<file path="src/rtl/run_ctrl_pkg.sv">
// Shared types and constants for the run controller of the 9-bit-ISA core.
// Optional feature macro: RUN_CTRL_STEP_EN (single-step gating of RUN cycles).
package run_ctrl_pkg;

  // Controller state, also exported on the debug port of run_ctrl.
  typedef enum logic [2:0] {
    IDLE  = 3'd0,
    ARMED = 3'd1,
    RUN   = 3'd2,
    DONE  = 3'd3,
    TOUT  = 3'd4
  } run_state_t;

  // Opcode that the instruction decoder maps onto halt_instr.
  localparam logic [2:0] HALT_OPCODE = 3'b111;

endpackage

</file>
<file path="src/rtl/run_ctrl_edge_det.sv">
// Registered rise/fall detector. The input is sampled once per clock and
// compared against its previous sample; rise/fall are combinational pulses
// that are valid for the cycle in which the new level is first seen.
module edge_det (
  input  logic clk,
  input  logic reset,
  input  logic d,
  output logic rise,
  output logic fall
);

  logic d_q;

  // Previous-cycle sample of d.
  always_ff @(posedge clk or negedge reset) begin
    if (!reset) d_q <= 1'b0;
    else        d_q <= d;
  end

  assign rise = d & ~d_q;
  assign fall = ~d & d_q;

endmodule

</file>
<file path="src/rtl/run_ctrl.sv">
// Program sequencing and run controller: owns the PC, resolves branches,
// detects halt / self-loop termination and trips a cycle-budget watchdog.
// Optional feature macro: RUN_CTRL_STEP_EN adds a 'step' input; RUN cycles
// then advance only when step=1.
//
// Handshake: the host raises start (level) to arm the controller and drops it
// to launch the program. A rising edge of start in any state aborts and
// re-arms (pc and cycle_count cleared). done / timeout are sticky levels that
// stay asserted until the next start rising edge; pc and cycle_count hold
// their final values for inspection while they are high.
module run_ctrl
  import run_ctrl_pkg::*;
#(
  parameter int PC_W    = 7,
  parameter int CYC_W   = 10,
  parameter int TIMEOUT = 1000
) (
  input  logic             clk,
  input  logic             reset,
  input  logic             start,
  input  logic             halt_instr,
  input  logic             branch,
  input  logic             branch_cond,
  input  logic             zero,
  input  logic [PC_W-1:0]  target,
`ifdef RUN_CTRL_STEP_EN
  input  logic             step,
`endif
  output logic [PC_W-1:0]  pc,
  output logic             run,
  output logic             done,
  output logic             timeout,
  output logic [CYC_W-1:0] cycle_count,
  output run_state_t       state_dbg
);

  run_state_t       state, state_n;
  logic [PC_W-1:0]  pc_n;
  logic [CYC_W-1:0] cyc_n;
  logic             start_rise, start_fall;
  logic             adv;
  logic             taken;
  logic             self_loop;
  logic             wd_trip;
  logic [PC_W-1:0]  next_pc;
  logic             run_n;

  edge_det u_start_edge (
    .clk   (clk),
    .reset (reset),
    .d     (start),
    .rise  (start_rise),
    .fall  (start_fall)
  );

`ifdef RUN_CTRL_STEP_EN
  assign adv = step;
`else
  assign adv = 1'b1;
`endif

  // Branch resolution and termination conditions for the instruction at pc.
  always_comb begin
    taken     = branch & (~branch_cond | zero);
    next_pc   = taken ? target : pc + PC_W'(1);
    self_loop = taken && (target == pc);
    wd_trip   = (cycle_count == CYC_W'(TIMEOUT - 1));
  end

  // Next state, pc and counter. run is high only on cycles that actually
  // advance, so a terminating instruction (halt, self-loop, watchdog trip or
  // abort) never commits.
  always_comb begin
    state_n = state;
    pc_n    = pc;
    cyc_n   = cycle_count;
    run_n   = 1'b0;
    if (start_rise) begin
      state_n = ARMED;
      pc_n    = '0;
      cyc_n   = '0;
    end else begin
      case (state)
        ARMED: if (start_fall) state_n = RUN;
        RUN: begin
          if (adv) begin
            if (halt_instr)     state_n = DONE;
            else if (self_loop) state_n = DONE;
            else if (wd_trip)   state_n = TOUT;
            else begin
              pc_n  = next_pc;
              cyc_n = cycle_count + CYC_W'(1);
              run_n = 1'b1;
            end
          end
        end
        default: ;
      endcase
    end
  end

  // State, pc and cycle counter registers.
  always_ff @(posedge clk or negedge reset) begin
    if (!reset) begin
      state       <= IDLE;
      pc          <= '0;
      cycle_count <= '0;
    end else begin
      state       <= state_n;
      pc          <= pc_n;
      cycle_count <= cyc_n;
    end
  end

  assign run       = run_n;
  assign done      = (state == DONE);
  assign timeout   = (state == TOUT);
  assign state_dbg = state;

endmodule

</file>
<file path="config.mk">
export PLATFORM = asap7
export DESIGN_NAME = run_ctrl
export DESIGN_NICKNAME = d
export VERILOG_FILES = /design/src/rtl/run_ctrl_pkg.sv /design/src/rtl/run_ctrl_edge_det.sv /design/src/rtl/run_ctrl.sv
export SDC_FILE = /design/constraint.sdc
export NUM_CORES = 1
export LEC_CHECK = 0
export BUFFER_PORTS_ARGS = -buffer_cell BUFx2_ASAP7_75t_R
export CORE_UTILIZATION = 50
export CORNER = WC
export CTS_CLUSTER_SIZE = 8
export DETAILED_ROUTE_END_ITERATION = 12
export GPL_TIMING_DRIVEN = 0
export PLACE_DENSITY = 0.75
export SETUP_SLACK_MARGIN = 5.0
export SLEW_MARGIN = 20
export SYNTH_ARGS = -nofsm -noshare
export SYNTH_HDL_FRONTEND = slang
export SYNTH_SLANG_ARGS = --single-unit
export TNS_END_PERCENT = 50
</file>
<file path="constraint.sdc">
# times in ps, capacitances in fF
create_clock -name clk -period 550 [get_ports clk]
set_input_delay 27.5 -clock clk [delete_from_list [all_inputs] [get_ports clk]]
set_output_delay 27.5 -clock clk [all_outputs]
set_load 2 [all_outputs]
</file>
==> summary.md, run 1 <==
| Metric | Value |
|---|---|
| I/O pins | 37 |
| Max Cap Violations | 0 |
| CP Max Fanout | 9 |
| TritonCTS clock tree | done |
| Hpwl dp | 371 um |
| Leak | 312 nW |
| Setup CP Type | reg2out |
| Worst path buffer plus inverter count | 1 |
| VDD IR-drop max | 1.12 mV |
| Worst min-delay path class | in2reg |
| Clk root buf | BUFx2 |
| Residual DRC count | 0 |
| Routed len/inst | 1.69 um |
| Synth warn | 1 |
| Vias in the first global route | 1782 |
| Die ar. | 78.9 sq um |
| DR WL M3 | 241 um |
| GRT overflow | 0 |
| Post-DP Area | 28.7 sq um |
| Area contributors post-synth | DFFASRHQNx1, AO221x1, AND3x1, AO21x1, XNOR2x2 |
| F_max | 1930 MHz |
| Startpoint types | flip-flop |
| CTS Buffer Depth | 2 |
| Avg Synthesized Cell Area | 0.138 sq um |
| CP max stage delay | 139 ps |
| Largest net degree at the start of global routing | 22 |
| Pins Over Slew Limit | 0 |
| Max-slew headroom | 0.557 |
| Simple-gate area share of the yosys netlist | 0.245 |
| CP top delay family | simple AND/OR/NAND/NOR gates |
| Hold_ws | 7.23 ps |
| Design Area, Final | 29.4 sq um |
| Tightest Pin Transition | 142 ps |
| Post-route ant nets | 0 |
| Minimum clock period | 519 ps |
| CP endpoint kind | primary output |
| Clk Latency, worst-skew pair | 71 ps |
| Htree depth | 1 |
| Status | finished clean |
| Unrepaired setup endpoints after global routing | no |
| Setup Viol. Count Final | 0 |
| Total Routing Usage GR | 0.0783 |
| Yosys cell types | 32 |
| Share of Yosys cell area claimed by the top area cell type | 0.336 |
| Port Buffers | 36 |
| First-pass GRT wire length | 796 um |
| CP cell instances | OR3x1, OR5x1, AND2x4, AND2x4, BUFx2 |
| Synth async-reset ratio | 1.00 |
| Core area | 46.3 sq um |
| Final GP Congestion | 0.503 |
| Ratio of cells with drive above 1 in the final layout | 0.407 |
| Sequential area share after synthesis | 0.336 |
| Pwr dens | 4950 nW/um^2 |
| CP arrival | 492 ps |
| Adder-cell area share of the yosys netlist | 0 |
| Top_reg_cell synth | DFFASRHQNx1 |
| Setup tns final | 0 ps |
| Commonest cells in the netlist | DFFASRHQNx1, INVx1, AND3x1 |
| Clk sinks | 21 |
| DRT M2 WL | 176 um |
| Via Count | 1903 |
| Die W | 8.89 um |
| Post-CTS resize count | 0 |
| #FFs+latches synth | 21 |
| Largest family of logic cells by synthesized area | simple AND/OR/NAND/NOR gates |
| Compound-gate portion of the synthesized area | 0.244 |
| Cells after synthesis | 172 |
| Slowest cell on the critical path | DFFASRHQNx1 |
| Syn-to-layout area delta | 23.9% |
| Clock slew at reported path FFs | 60 ps |
| FP Rows | 25 |
| Vias per inst | 6.65 |
| Synthesized area | 23.7 sq um |
| TritonCTS buffer count | 3 |
| Initial DRC count | 93 |
| NumNets Final | 251 |
| Die Height | 8.89 um |
| M4 WL post-DR | 50 um |
| Crit path required time | 523 ps |
| Xor/xnor share of the synthesized area | 0.0812 |
| Drt total wl | 484 um |
| Hold Vio Cnt, Final | 0 |
| Worst Clk Skew | 7.14 ps |
| Initial Util | 0.512 |
| Critical path's most frequent cell | AND2x4 |
| Yosys top cell by area | DFFASRHQNx1 |
| DRT Pass-1 Iters | 3 |
| # diodes | 0 |
| Tcrit/Tclk final | 0.944 |
==> metrics by stage <==
step | setup slack (ps) | power (W) | utilization | cells
3_3_place_gp | 80.4 | 0.000123 | 0.619 | 278
4_1_cts | 32.1 | 0.000146 | 0.635 | 286
6_report | 30.6 | 0.000145 | 0.635 | 286
3_5_place_dp | 81.1 | 0.000124 | 0.619 | 278
5_1_grt | 18.6 | 0.000151 | 0.635 | 286
2_1_floorplan | 102 | 0.000105 | - | 192
==> path summary, 6_finish.rpt <==
path | startpoint | end | slack [ps] | cells after the start
setup / recovery | cycle_count[0] | run | 31 | 5
hold / removal | start | u_start_edge.d_q | 7 | 3
setup reg to reg | cycle_count[0] | state_dbg[1] | 69 | 7
hold reg to reg | cycle_count[9] | cycle_count[9] | 126 | 2
max in group asynchronous | reset | pc[1] | 499 | 3
min in group asynchronous | reset | cycle_count[8] | 11 | 3
==> worst reg2reg max path: cells and delay by family, from the launching register on <==
kind / cells / stage delay, ps
compound gates: 2 / 78
simple gates: 3 / 209
buf+inv: 2 / 57
flops: 1 / 139
==> kinds of logic after synthesis <==
| family | Yosys count |
|---|---|
| buffers and inverters | 35 |
| AOI/OAI and AO/OA | 45 |
| xor gates and xnor gates | 12 |
| other | 1 |
| DFF | 21 |
| and+or+nand+nor | 58 |
==> report_power, final <==
group	leakage (nW)	total, W	internal [W]	switching [W]
clock network	7.07	0.0000217	0.0000104	0.0000113
registers	41.6	0.0000462	0.0000356	0.0000106
logic	263	0.0000776	0.0000386	0.0000388
==> cell usage in the layout, fill, tap and decap left out <==
cell,n
DFFASRHQNx1,21
INVx1,21
AND4x1,7
BUFx12f,1
AOI211x1,1
AND2x2,8
XOR2x2,6
INVx2,3
AND3x1,12
OA21x2,7
OR3x1,3
OA211x2,2
XNOR2x2,6
BUFx2,50
AO21x1,11
AO221x1,8
AND2x4,2
NOR2x1,2
BUFx10,1
OR5x1,1
AOI21x1,5
AO211x2,1
OA31x2,2
NAND2x1,7
OR4x1,6
OR2x2,1
AND5x1,6
AO32x1,5
BUFx6f,1
TIEHIx1,21
AO31x2,3
BUFx3,2
NOR3x1,3
==> flip-flops by register name, summed over array words and instances (netlist names) <==
register          flops
u_start_edge.d_q      1
cycle_count          10
pc                    7
state_dbg             3
==> what timing repair did <==
action                                 CTS  global route
endpoints found under the hold margin   22             0
hold buffers                             4             0
setup buffers                            0             0
==> metal layers <==
| metal | up-vias | part of all wire | track usage |
|---|---|---|---|
| M2 | 1028 | 0.36 | 0.176 |
| M4 | 22 | 0.10 | 0.0238 |
| M5 | 0 | 0.033 | 0.0216 |
| M1 | 731 | - | - |
| M3 | 122 | 0.50 | 0.159 |
| M6 | 0 | 0 | 0 |
| M7 | - | 0 | 0 |
==> layout make-up <==
| cell class | count | area [sq um] |
|---|---|---|
| Buffer | 11 | 1.09 |
| Clock buffer | 4 | 0.423 |
| Fill cell | 265 | 16.9 |
| Inverter | 24 | 1.09 |
| Multi-Input combinational cell | 115 | 13.5 |
| Sequential cell | 21 | 7.96 |
| Tap cell | 50 | 1.46 |
| Tie cell | 21 | 0.919 |
| Timing Repair Buffer | 40 | 2.92 |
Note: power is estimated with default switching activity, not from simulation.
==> run 2, diff against run 1 <==
--- a/config.mk
+++ b/config.mk
@@ -6,12 +6,14 @@
 export NUM_CORES = 1
 export LEC_CHECK = 0
 export BUFFER_PORTS_ARGS = -buffer_cell BUFx2_ASAP7_75t_R
-export CORE_UTILIZATION = 50
+export CELL_PAD_IN_SITES_DETAIL_PLACEMENT = 0
+export CELL_PAD_IN_SITES_GLOBAL_PLACEMENT = 1
+export CORE_UTILIZATION = 44
 export CORNER = WC
 export CTS_CLUSTER_SIZE = 8
 export DETAILED_ROUTE_END_ITERATION = 12
 export GPL_TIMING_DRIVEN = 0
-export PLACE_DENSITY = 0.75
+export PLACE_DENSITY_LB_ADDON = 0.1
 export SETUP_SLACK_MARGIN = 5.0
 export SLEW_MARGIN = 20
 export SYNTH_ARGS = -nofsm -noshare
==> run 2 against run 1 <==
Clock skew decreased by 0.36 ps. Largest cell class unchanged. Routed wire length increased by 1.7%. Register-to-register slack improved by 5 ps. Highest routed layer unchanged. Largest power group unchanged. Critical path depth unchanged. Critical path type unchanged.
==> summary.md, run 2 (same netlist as run 1, synthesis figures left out) <==
| Metric | Value |
|---|---|
| Clk sinks | 21 (unchanged) |
| M4 WL post-DR | 49 um (was 50 um) |
| Dpl cells | 280 (was 278) |
| Final GP Congestion | 0.552 (was 0.503) |
| Port Buffers | 36 (unchanged) |
| Crit path to | run (unchanged) |
| Clk root buf | BUFx2 (unchanged) |
| Critical path's most frequent cell | AND2x4 (unchanged) |
| First-pass GRT wire length | 800 um (was 796 um) |
| Initial Util | 0.463 (was 0.512) |
| Fillers | 287 (was 265) |
| Worst R2R End | state_dbg[1] (unchanged) |
| Total power | 0.000140 W (was 0.000145 W) |
| Via Count | 1877 (was 1903) |
| Top reg by flops | cycle_count (unchanged) |
| DRT Pass-1 Iters | 2 (was 3) |
| Syn-to-layout area delta | 23.6% (was 23.9%) |
| Pins Over Slew Limit | 0 (unchanged) |
| Commonest non-fill, non-tap cell in the layout | BUFx2 (unchanged) |
| Setup crit start | cycle_count[0] (unchanged) |
| Post-CTS setup buffer count | 0 (unchanged) |
| CP top delay family | simple AND/OR/NAND/NOR gates (unchanged) |
| Max-slew headroom | 0.554 (was 0.557) |
| VDD IR-drop max | 1.14 mV (was 1.12 mV) |
| Pwr dens | 4790 nW/um^2 (was 4950 nW/um^2) |
| Startpoint types | flip-flop (unchanged) |
| F_max | 1940 MHz (was 1930 MHz) |
| Vias per inst | 6.52 (was 6.65) |
| Vias in the first global route | 1784 (was 1782) |
| Design Area, Final | 29.3 sq um (was 29.4 sq um) |
| Largest net degree at the start of global routing | 22 (unchanged) |
| DR WL M3 | 241 um (unchanged) |
| Setup CP Type | reg2out (unchanged) |
| Total Routing Usage GR | 0.0705 (was 0.0783) |
| Htree depth | 1 (unchanged) |
| CP Max Fanout | 9 (unchanged) |
| Drt total wl | 492 um (was 484 um) |
| Residual DRC count | 0 (unchanged) |
| Slowest cell on the critical path | DFFASRHQNx1 (unchanged) |
| Clock slew at reported path FFs | 57 ps (was 60 ps) |
| Ratio of cells with drive above 1 in the final layout | 0.407 (unchanged) |
| Die ar. | 87.2 sq um (was 78.9 sq um) |
| Minimum clock period | 516 ps (was 519 ps) |
| Worst slack, placed | 79.5 ps (was 81.1 ps) |
| CP endpoint kind | primary output (unchanged) |
| FP Rows | 26 (was 25) |
| Post-DP Area | 28.7 sq um (about the same) |
| Crit path required time | 523 ps (about the same) |
| DRT M2 WL | 187 um (was 176 um) |
| Worst path buffer plus inverter count | 1 (unchanged) |
| Commonest cells after routing, fill and taps aside | BUFx2, INVx1, DFFASRHQNx1, TIEHIx1, AND3x1 (unchanged) |
| Tcrit/Tclk final | 0.939 (was 0.944) |
| Tightest Pin Transition | 143 ps (was 142 ps) |
| CP arrival | 489 ps (was 492 ps) |
| I/O pins | 37 (unchanged) |
| Core area | 51.2 sq um (was 46.3 sq um) |
| Register Area | 7.96 sq um (unchanged) |
| Clk Latency, worst-skew pair | 70 ps (was 71 ps) |
| TritonCTS clock tree | done (unchanged) |
| Initial DRC count | 32 (was 93) |
| # diodes | 0 (unchanged) |
| Status | finished clean (unchanged) |
| Worst min-delay path class | in2reg (unchanged) |
| Register-to-Register Path Depth | 7 (unchanged) |
| Worst Clk Skew | 6.79 ps (was 7.14 ps) |
| CTS Buffer Depth | 2 (unchanged) |
| CP cell instances | OR3x1, OR5x1, AND2x4, AND2x4, BUFx2 (unchanged) |
| Unrepaired setup endpoints after global routing | no (unchanged) |
| Multi-input gate area | 13.5 sq um (unchanged) |
| Reg2reg start | cycle_count[0] (unchanged) |
| TritonCTS buffer count | 3 (unchanged) |
| Final setup margin | 33.7 ps (was 30.6 ps) |
| GRT overflow | 0 (unchanged) |
| R2R Setup Slk | 74 ps (was 69 ps) |
| Hold Vio Cnt, Final | 0 (unchanged) |
| Routed len/inst | 1.71 um (was 1.69 um) |
| Finished Layout Cells | 288 (was 286) |
| Leak | 309 nW (was 312 nW) |
| Hpwl dp | 385 um (was 371 um) |
| CP max stage delay | 135 ps (was 139 ps) |
| Max Cap Violations | 0 (unchanged) |
| Die W | 9.34 um (was 8.89 um) |
| Crit path depth | 5 (unchanged) |
| Post-route ant nets | 0 (unchanged) |
| NumNets Final | 251 (unchanged) |
| Setup tns final | 0 ps (unchanged) |
| Setup Viol. Count Final | 0 (unchanged) |
| Die Height | 9.34 um (was 8.89 um) |
| Largest register FFs | 10 (unchanged) |
run 2: changes by cell type in the layout (fill, tap and decap cells not counted):
cell and change:
BUFx10 -1, BUFx2 +1
run 2: final cells by class:
class / count / area share
multi-input combinational: 115 / 0.461
inverter: 24 / 0.0373
sequential: 21 / 0.272
timing repair buffer: 40 / 0.0995
buffer: 11 / 0.0373
tie: 21 / 0.0313
clock buffer: 4 / 0.00995
tap: 52 / 0.0517
run 2: per-layer routing:
| layer | vias to the layer above | track usage | share of wire |
|---|---|---|---|
| M1 | 731 | - | - |
| M7 | - | 0 | 0 |
| M4 | 16 | 0.0230 | 0.10 |
| M3 | 128 | 0.142 | 0.49 |
| M5 | 0 | 0.0210 | 0.028 |
| M6 | 0 | 0 | 0 |
| M2 | 1002 | 0.157 | 0.38 |
run 2: power breakdown:
group	internal (W)	switching (W)
Sequential	0.0000356	0.0000104
Clock	0.00000578	0.0000107
Combinational	0.0000386	0.0000391
run 2: through the flow:
step | hold slack, ps | utilization
2_1_floorplan | -0.748 | -
3_3_place_gp | 40.4 | 0.561
3_5_place_dp | 41.1 | 0.561
4_1_cts | 5.34 | 0.573
5_1_grt | 3.05 | 0.573
6_report | 6.43 | 0.573
run 2: what timing repair did:
item,4_1_cts,5_1_grt
gates resized for setup,0,0
hold buffers,4,0
hold endpoints to repair,22,0
run 2: worst min-delay path by stage:
stage	from	to	slack, ps	cells after the start
finish	start	u_start_edge.d_q	6	3
global route	start	u_start_edge.d_q	3	3
global placement	start	u_start_edge.d_q	40	1
CTS	start	u_start_edge.d_q	5	3
detailed placement	start	u_start_edge.d_q	41	1
floorplan	reset	cycle_count[0]	-0.7	0
run 2: worst register-to-register path, delay by kind of cell, from the launching register on:
family                 cells  stage delay [ps]
AND/OR/NAND/NOR            3              209
AO/OA/AOI/OAI              2               77
buffers and inverters      2               57
flip-flops                 1              135
==> run 3, diff against run 2 <==
--- a/config.mk
+++ b/config.mk
@@ -8,6 +8,7 @@
 export BUFFER_PORTS_ARGS = -buffer_cell BUFx2_ASAP7_75t_R
 export CELL_PAD_IN_SITES_DETAIL_PLACEMENT = 0
 export CELL_PAD_IN_SITES_GLOBAL_PLACEMENT = 1
+export CORE_MARGIN = 2.5
 export CORE_UTILIZATION = 44
 export CORNER = WC
 export CTS_CLUSTER_SIZE = 8
==> constraint.sdc (replaced) <==
# times in ps, capacitances in fF
create_clock -name clk -period 550 [get_ports clk]
set_input_delay 27.5 -clock clk [delete_from_list [all_inputs] [get_ports clk]]
set_output_delay 27.5 -clock clk [all_outputs]
set_load 0.5 [all_outputs]
==> run 3 against run 2 <==
Maximum frequency up 0.27%. Die area increased by 75%. Register-to-register slack worse by 2 ps. Routed wire length grew 16%. First-iteration DRC count is 120% higher. Combinational power is 6.2% lower. Utilization grew 0.26 points. Total power increased by 0.43%. Clock-buffer cell count did not move. Sequential power hardly changed. Largest power group unchanged.
==> summary.md, run 3 (same netlist as run 1, synthesis figures left out) <==
| Metric | Value |
|---|---|
| Largest net degree at the start of global routing | 22 (unchanged) |
| Setup Viol. Count Final | 0 (unchanged) |
| Post-CTS setup buffer count | 0 (unchanged) |
| Setup CP Type | reg2out (unchanged) |
| Die Height | 12.3 um (was 9.34 um) |
| CP max stage delay | 137 ps (was 135 ps) |
| Max Cap Violations | 0 (unchanged) |
| Total Routing Usage GR | 0.0449 (was 0.0705) |
| Switching Share | 0.400 (was 0.429) |
| Die W | 12.3 um (was 9.34 um) |
| Port Buffers | 36 (unchanged) |
| GRT overflow | 0 (unchanged) |
| Final GP Congestion | 0.552 (about the same) |
| Tightest Pin Transition | 143 ps (about the same) |
| First-pass GRT wire length | 885 um (was 800 um) |
| Crit path required time | 523 ps (about the same) |
| Routed len/inst | 1.98 um (was 1.71 um) |
| Pins Over Slew Limit | 0 (unchanged) |
| Minimum clock period | 515 ps (was 516 ps) |
| Leak | 312 nW (was 309 nW) |
| TritonCTS clock tree | done (unchanged) |
| Tcrit/Tclk final | 0.936 (was 0.939) |
| R2R Setup Slk | 72 ps (was 74 ps) |
| CTS Buffer Depth | 2 (unchanged) |
| Commonest cells after routing, fill and taps aside | BUFx2, INVx1, DFFASRHQNx1, TIEHIx1, AND3x1 (unchanged) |
| Worst Clk Skew | 8.05 ps (was 6.79 ps) |
| Clock power frac | 0.156 (was 0.118) |
| Total power | 0.000141 W (was 0.000140 W) |
| Hold Path Cell Cnt | 3 (unchanged) |
| Startpoint types | flip-flop (unchanged) |
| Combinational power share | 0.518 (was 0.555) |
| Drt total wl | 569 um (was 492 um) |
| Syn-to-layout area delta | 24.2% (was 23.6%) |
| Clk sinks | 21 (unchanged) |
| Pwr dens | 4790 nW/um^2 (about the same) |
| Crit path depth | 5 (unchanged) |
| DRT Pass-1 Iters | 4 (was 2) |
| Most used routing layer | M3 (was M2) |
| Final core occ | 0.575 (was 0.573) |
| Slowest cell on the critical path | DFFASRHQNx1 (unchanged) |
| Register-to-Register Path Depth | 7 (unchanged) |
| Status | finished clean (unchanged) |
| Net load switching power | 0.0000564 W (was 0.0000602 W) |
| Vias in the first global route | 1803 (was 1784) |
| Hold Startpoint | start (unchanged) |
| Worst min-delay path class | in2reg (unchanged) |
| Die ar. | 152 sq um (was 87.2 sq um) |
| Hpwl dp | 447 um (was 385 um) |
| DR WL M3 | 276 um (was 241 um) |
| VDD IR-drop max | 0.978 mV (was 1.14 mV) |
| CP cell instances | OR3x1, OR5x1, AND2x4, AND2x4, BUFx2 (unchanged) |
| GR Util M4 | 0.0261 (was 0.0230) |
| Worst path buffer plus inverter count | 1 (unchanged) |
| Finished Layout Cells | 288 (unchanged) |
| Post-CTS resize count | 0 (unchanged) |
| Max-slew headroom | 0.552 (was 0.554) |
| Clk root buf | BUFx2 (unchanged) |
| FP Rows | 26 (unchanged) |
| M2 Use GR | 0.0892 (was 0.157) |
| Dpl cells | 280 (unchanged) |
| Initial Util | 0.463 (unchanged) |
| M4 WL post-DR | 83 um (was 49 um) |
| NumNets Final | 251 (unchanged) |
| Initial DRC count | 70 (was 32) |
| Via Count | 1887 (was 1877) |
| Htree depth | 1 (unchanged) |
| Top reg by flops | cycle_count (unchanged) |
| M3 Use GR | 0.0912 (was 0.142) |
| Clk Latency, worst-skew pair | 72 ps (was 70 ps) |
| Core area | 51.2 sq um (unchanged) |
| WHS Endpoint | u_start_edge.d_q (unchanged) |
| Worst R2R End | state_dbg[1] (unchanged) |
| Cell Int Power | 0.0000844 W (was 0.0000799 W) |
| Reg2reg start | cycle_count[0] (unchanged) |
| Largest register FFs | 10 (unchanged) |
| F_max | 1940 MHz (about the same) |
| CP Max Fanout | 9 (unchanged) |
| Setup tns final | 0 ps (unchanged) |
| CP endpoint kind | primary output (unchanged) |
| I/O pins | 37 (unchanged) |
| TritonCTS buffer count | 3 (unchanged) |
| Ratio of cells with drive above 1 in the final layout | 0.407 (unchanged) |
| # diodes | 0 (unchanged) |
| CP arrival | 487 ps (was 489 ps) |
| Hold Vio Cnt, Final | 0 (unchanged) |
| CP top delay family | simple AND/OR/NAND/NOR gates (unchanged) |
| Critical path's most frequent cell | AND2x4 (unchanged) |
| Sequential power share | 0.326 (was 0.328) |
| DRT M2 WL | 189 um (was 187 um) |
| Vias per inst | 6.55 (was 6.52) |
| Clock slew at reported path FFs | 62 ps (was 57 ps) |
| Post-route ant nets | 0 (unchanged) |
| Unrepaired setup endpoints after global routing | no (unchanged) |
| Residual DRC count | 0 (unchanged) |
| Commonest non-fill, non-tap cell in the layout | BUFx2 (unchanged) |
run 3: changes by cell type in the layout (fill, tap and decap cells not counted):
cell	previous run	this run
BUFx10	0	1
BUFx2	51	50
run 3: routing by layer:
layer,vias to the layer above,share of wire
M1,731,-
M2,995,0.33
M3,139,0.49
M4,22,0.15
M5,0,0.035
M6,0,0
M7,-,0
run 3: timing repair:
item,in CTS,in global routing
endpoints found under the setup margin,0,0
hold buffers,4,0
endpoints found under the hold margin,22,0
run 3: through the flow:
| step | hold WS [ps] | setup slack [ps] | area [sq um] |
|---|---|---|---|
| after floorplan | -0.748 | 102 | 24.6 |
| after global placement | 40.5 | 81.8 | 28.7 |
| after detailed placement | 40.9 | 82.7 | 28.7 |
| after CTS | 4.63 | 35.6 | 29.4 |
| after global routing | 3.68 | 19.3 | 29.4 |
| final | 6.30 | 35.1 | 29.4 |
run 3: power groups by stage:
stage               Clock [W]  Sequential (W)  Combinational (W)
finish              0.0000219       0.0000460          0.0000731
global route        0.0000230       0.0000471          0.0000774
CTS                 0.0000221       0.0000460          0.0000737
detailed placement          0       0.0000468          0.0000732
global placement            0       0.0000465          0.0000721
floorplan                   0       0.0000452          0.0000543
run 3: worst register-to-register path, stage delays in order, from the launching register on:
cell	delay (ps)
DFFASRHQNx1	137
OR3x1	68
OR5x1	95
AND2x4	44
BUFx12f	29
AO21x1	33
AO32x1	45
BUFx3	28
run 3: final cells by class:
type,count,area [sq um]
buffer,11,1.09
clock buffer,4,0.423
fill,315,21.7
inverter,24,1.09
multi-input combinational,115,13.5
sequential,21,7.96
tap,52,1.52
tie,21,0.919
timing repair buffer,40,2.92
run 3: worst max path at each step:
| stage | to | startpoint |
|---|---|---|
| after CTS | run | cycle_count[0] |
| final | run | cycle_count[0] |
| after floorplan | state_dbg[1] | cycle_count[6] |
| after global routing | run | cycle_count[0] |
| after detailed placement | state_dbg[1] | cycle_count[7] |
| after global placement | state_dbg[1] | cycle_count[0] |
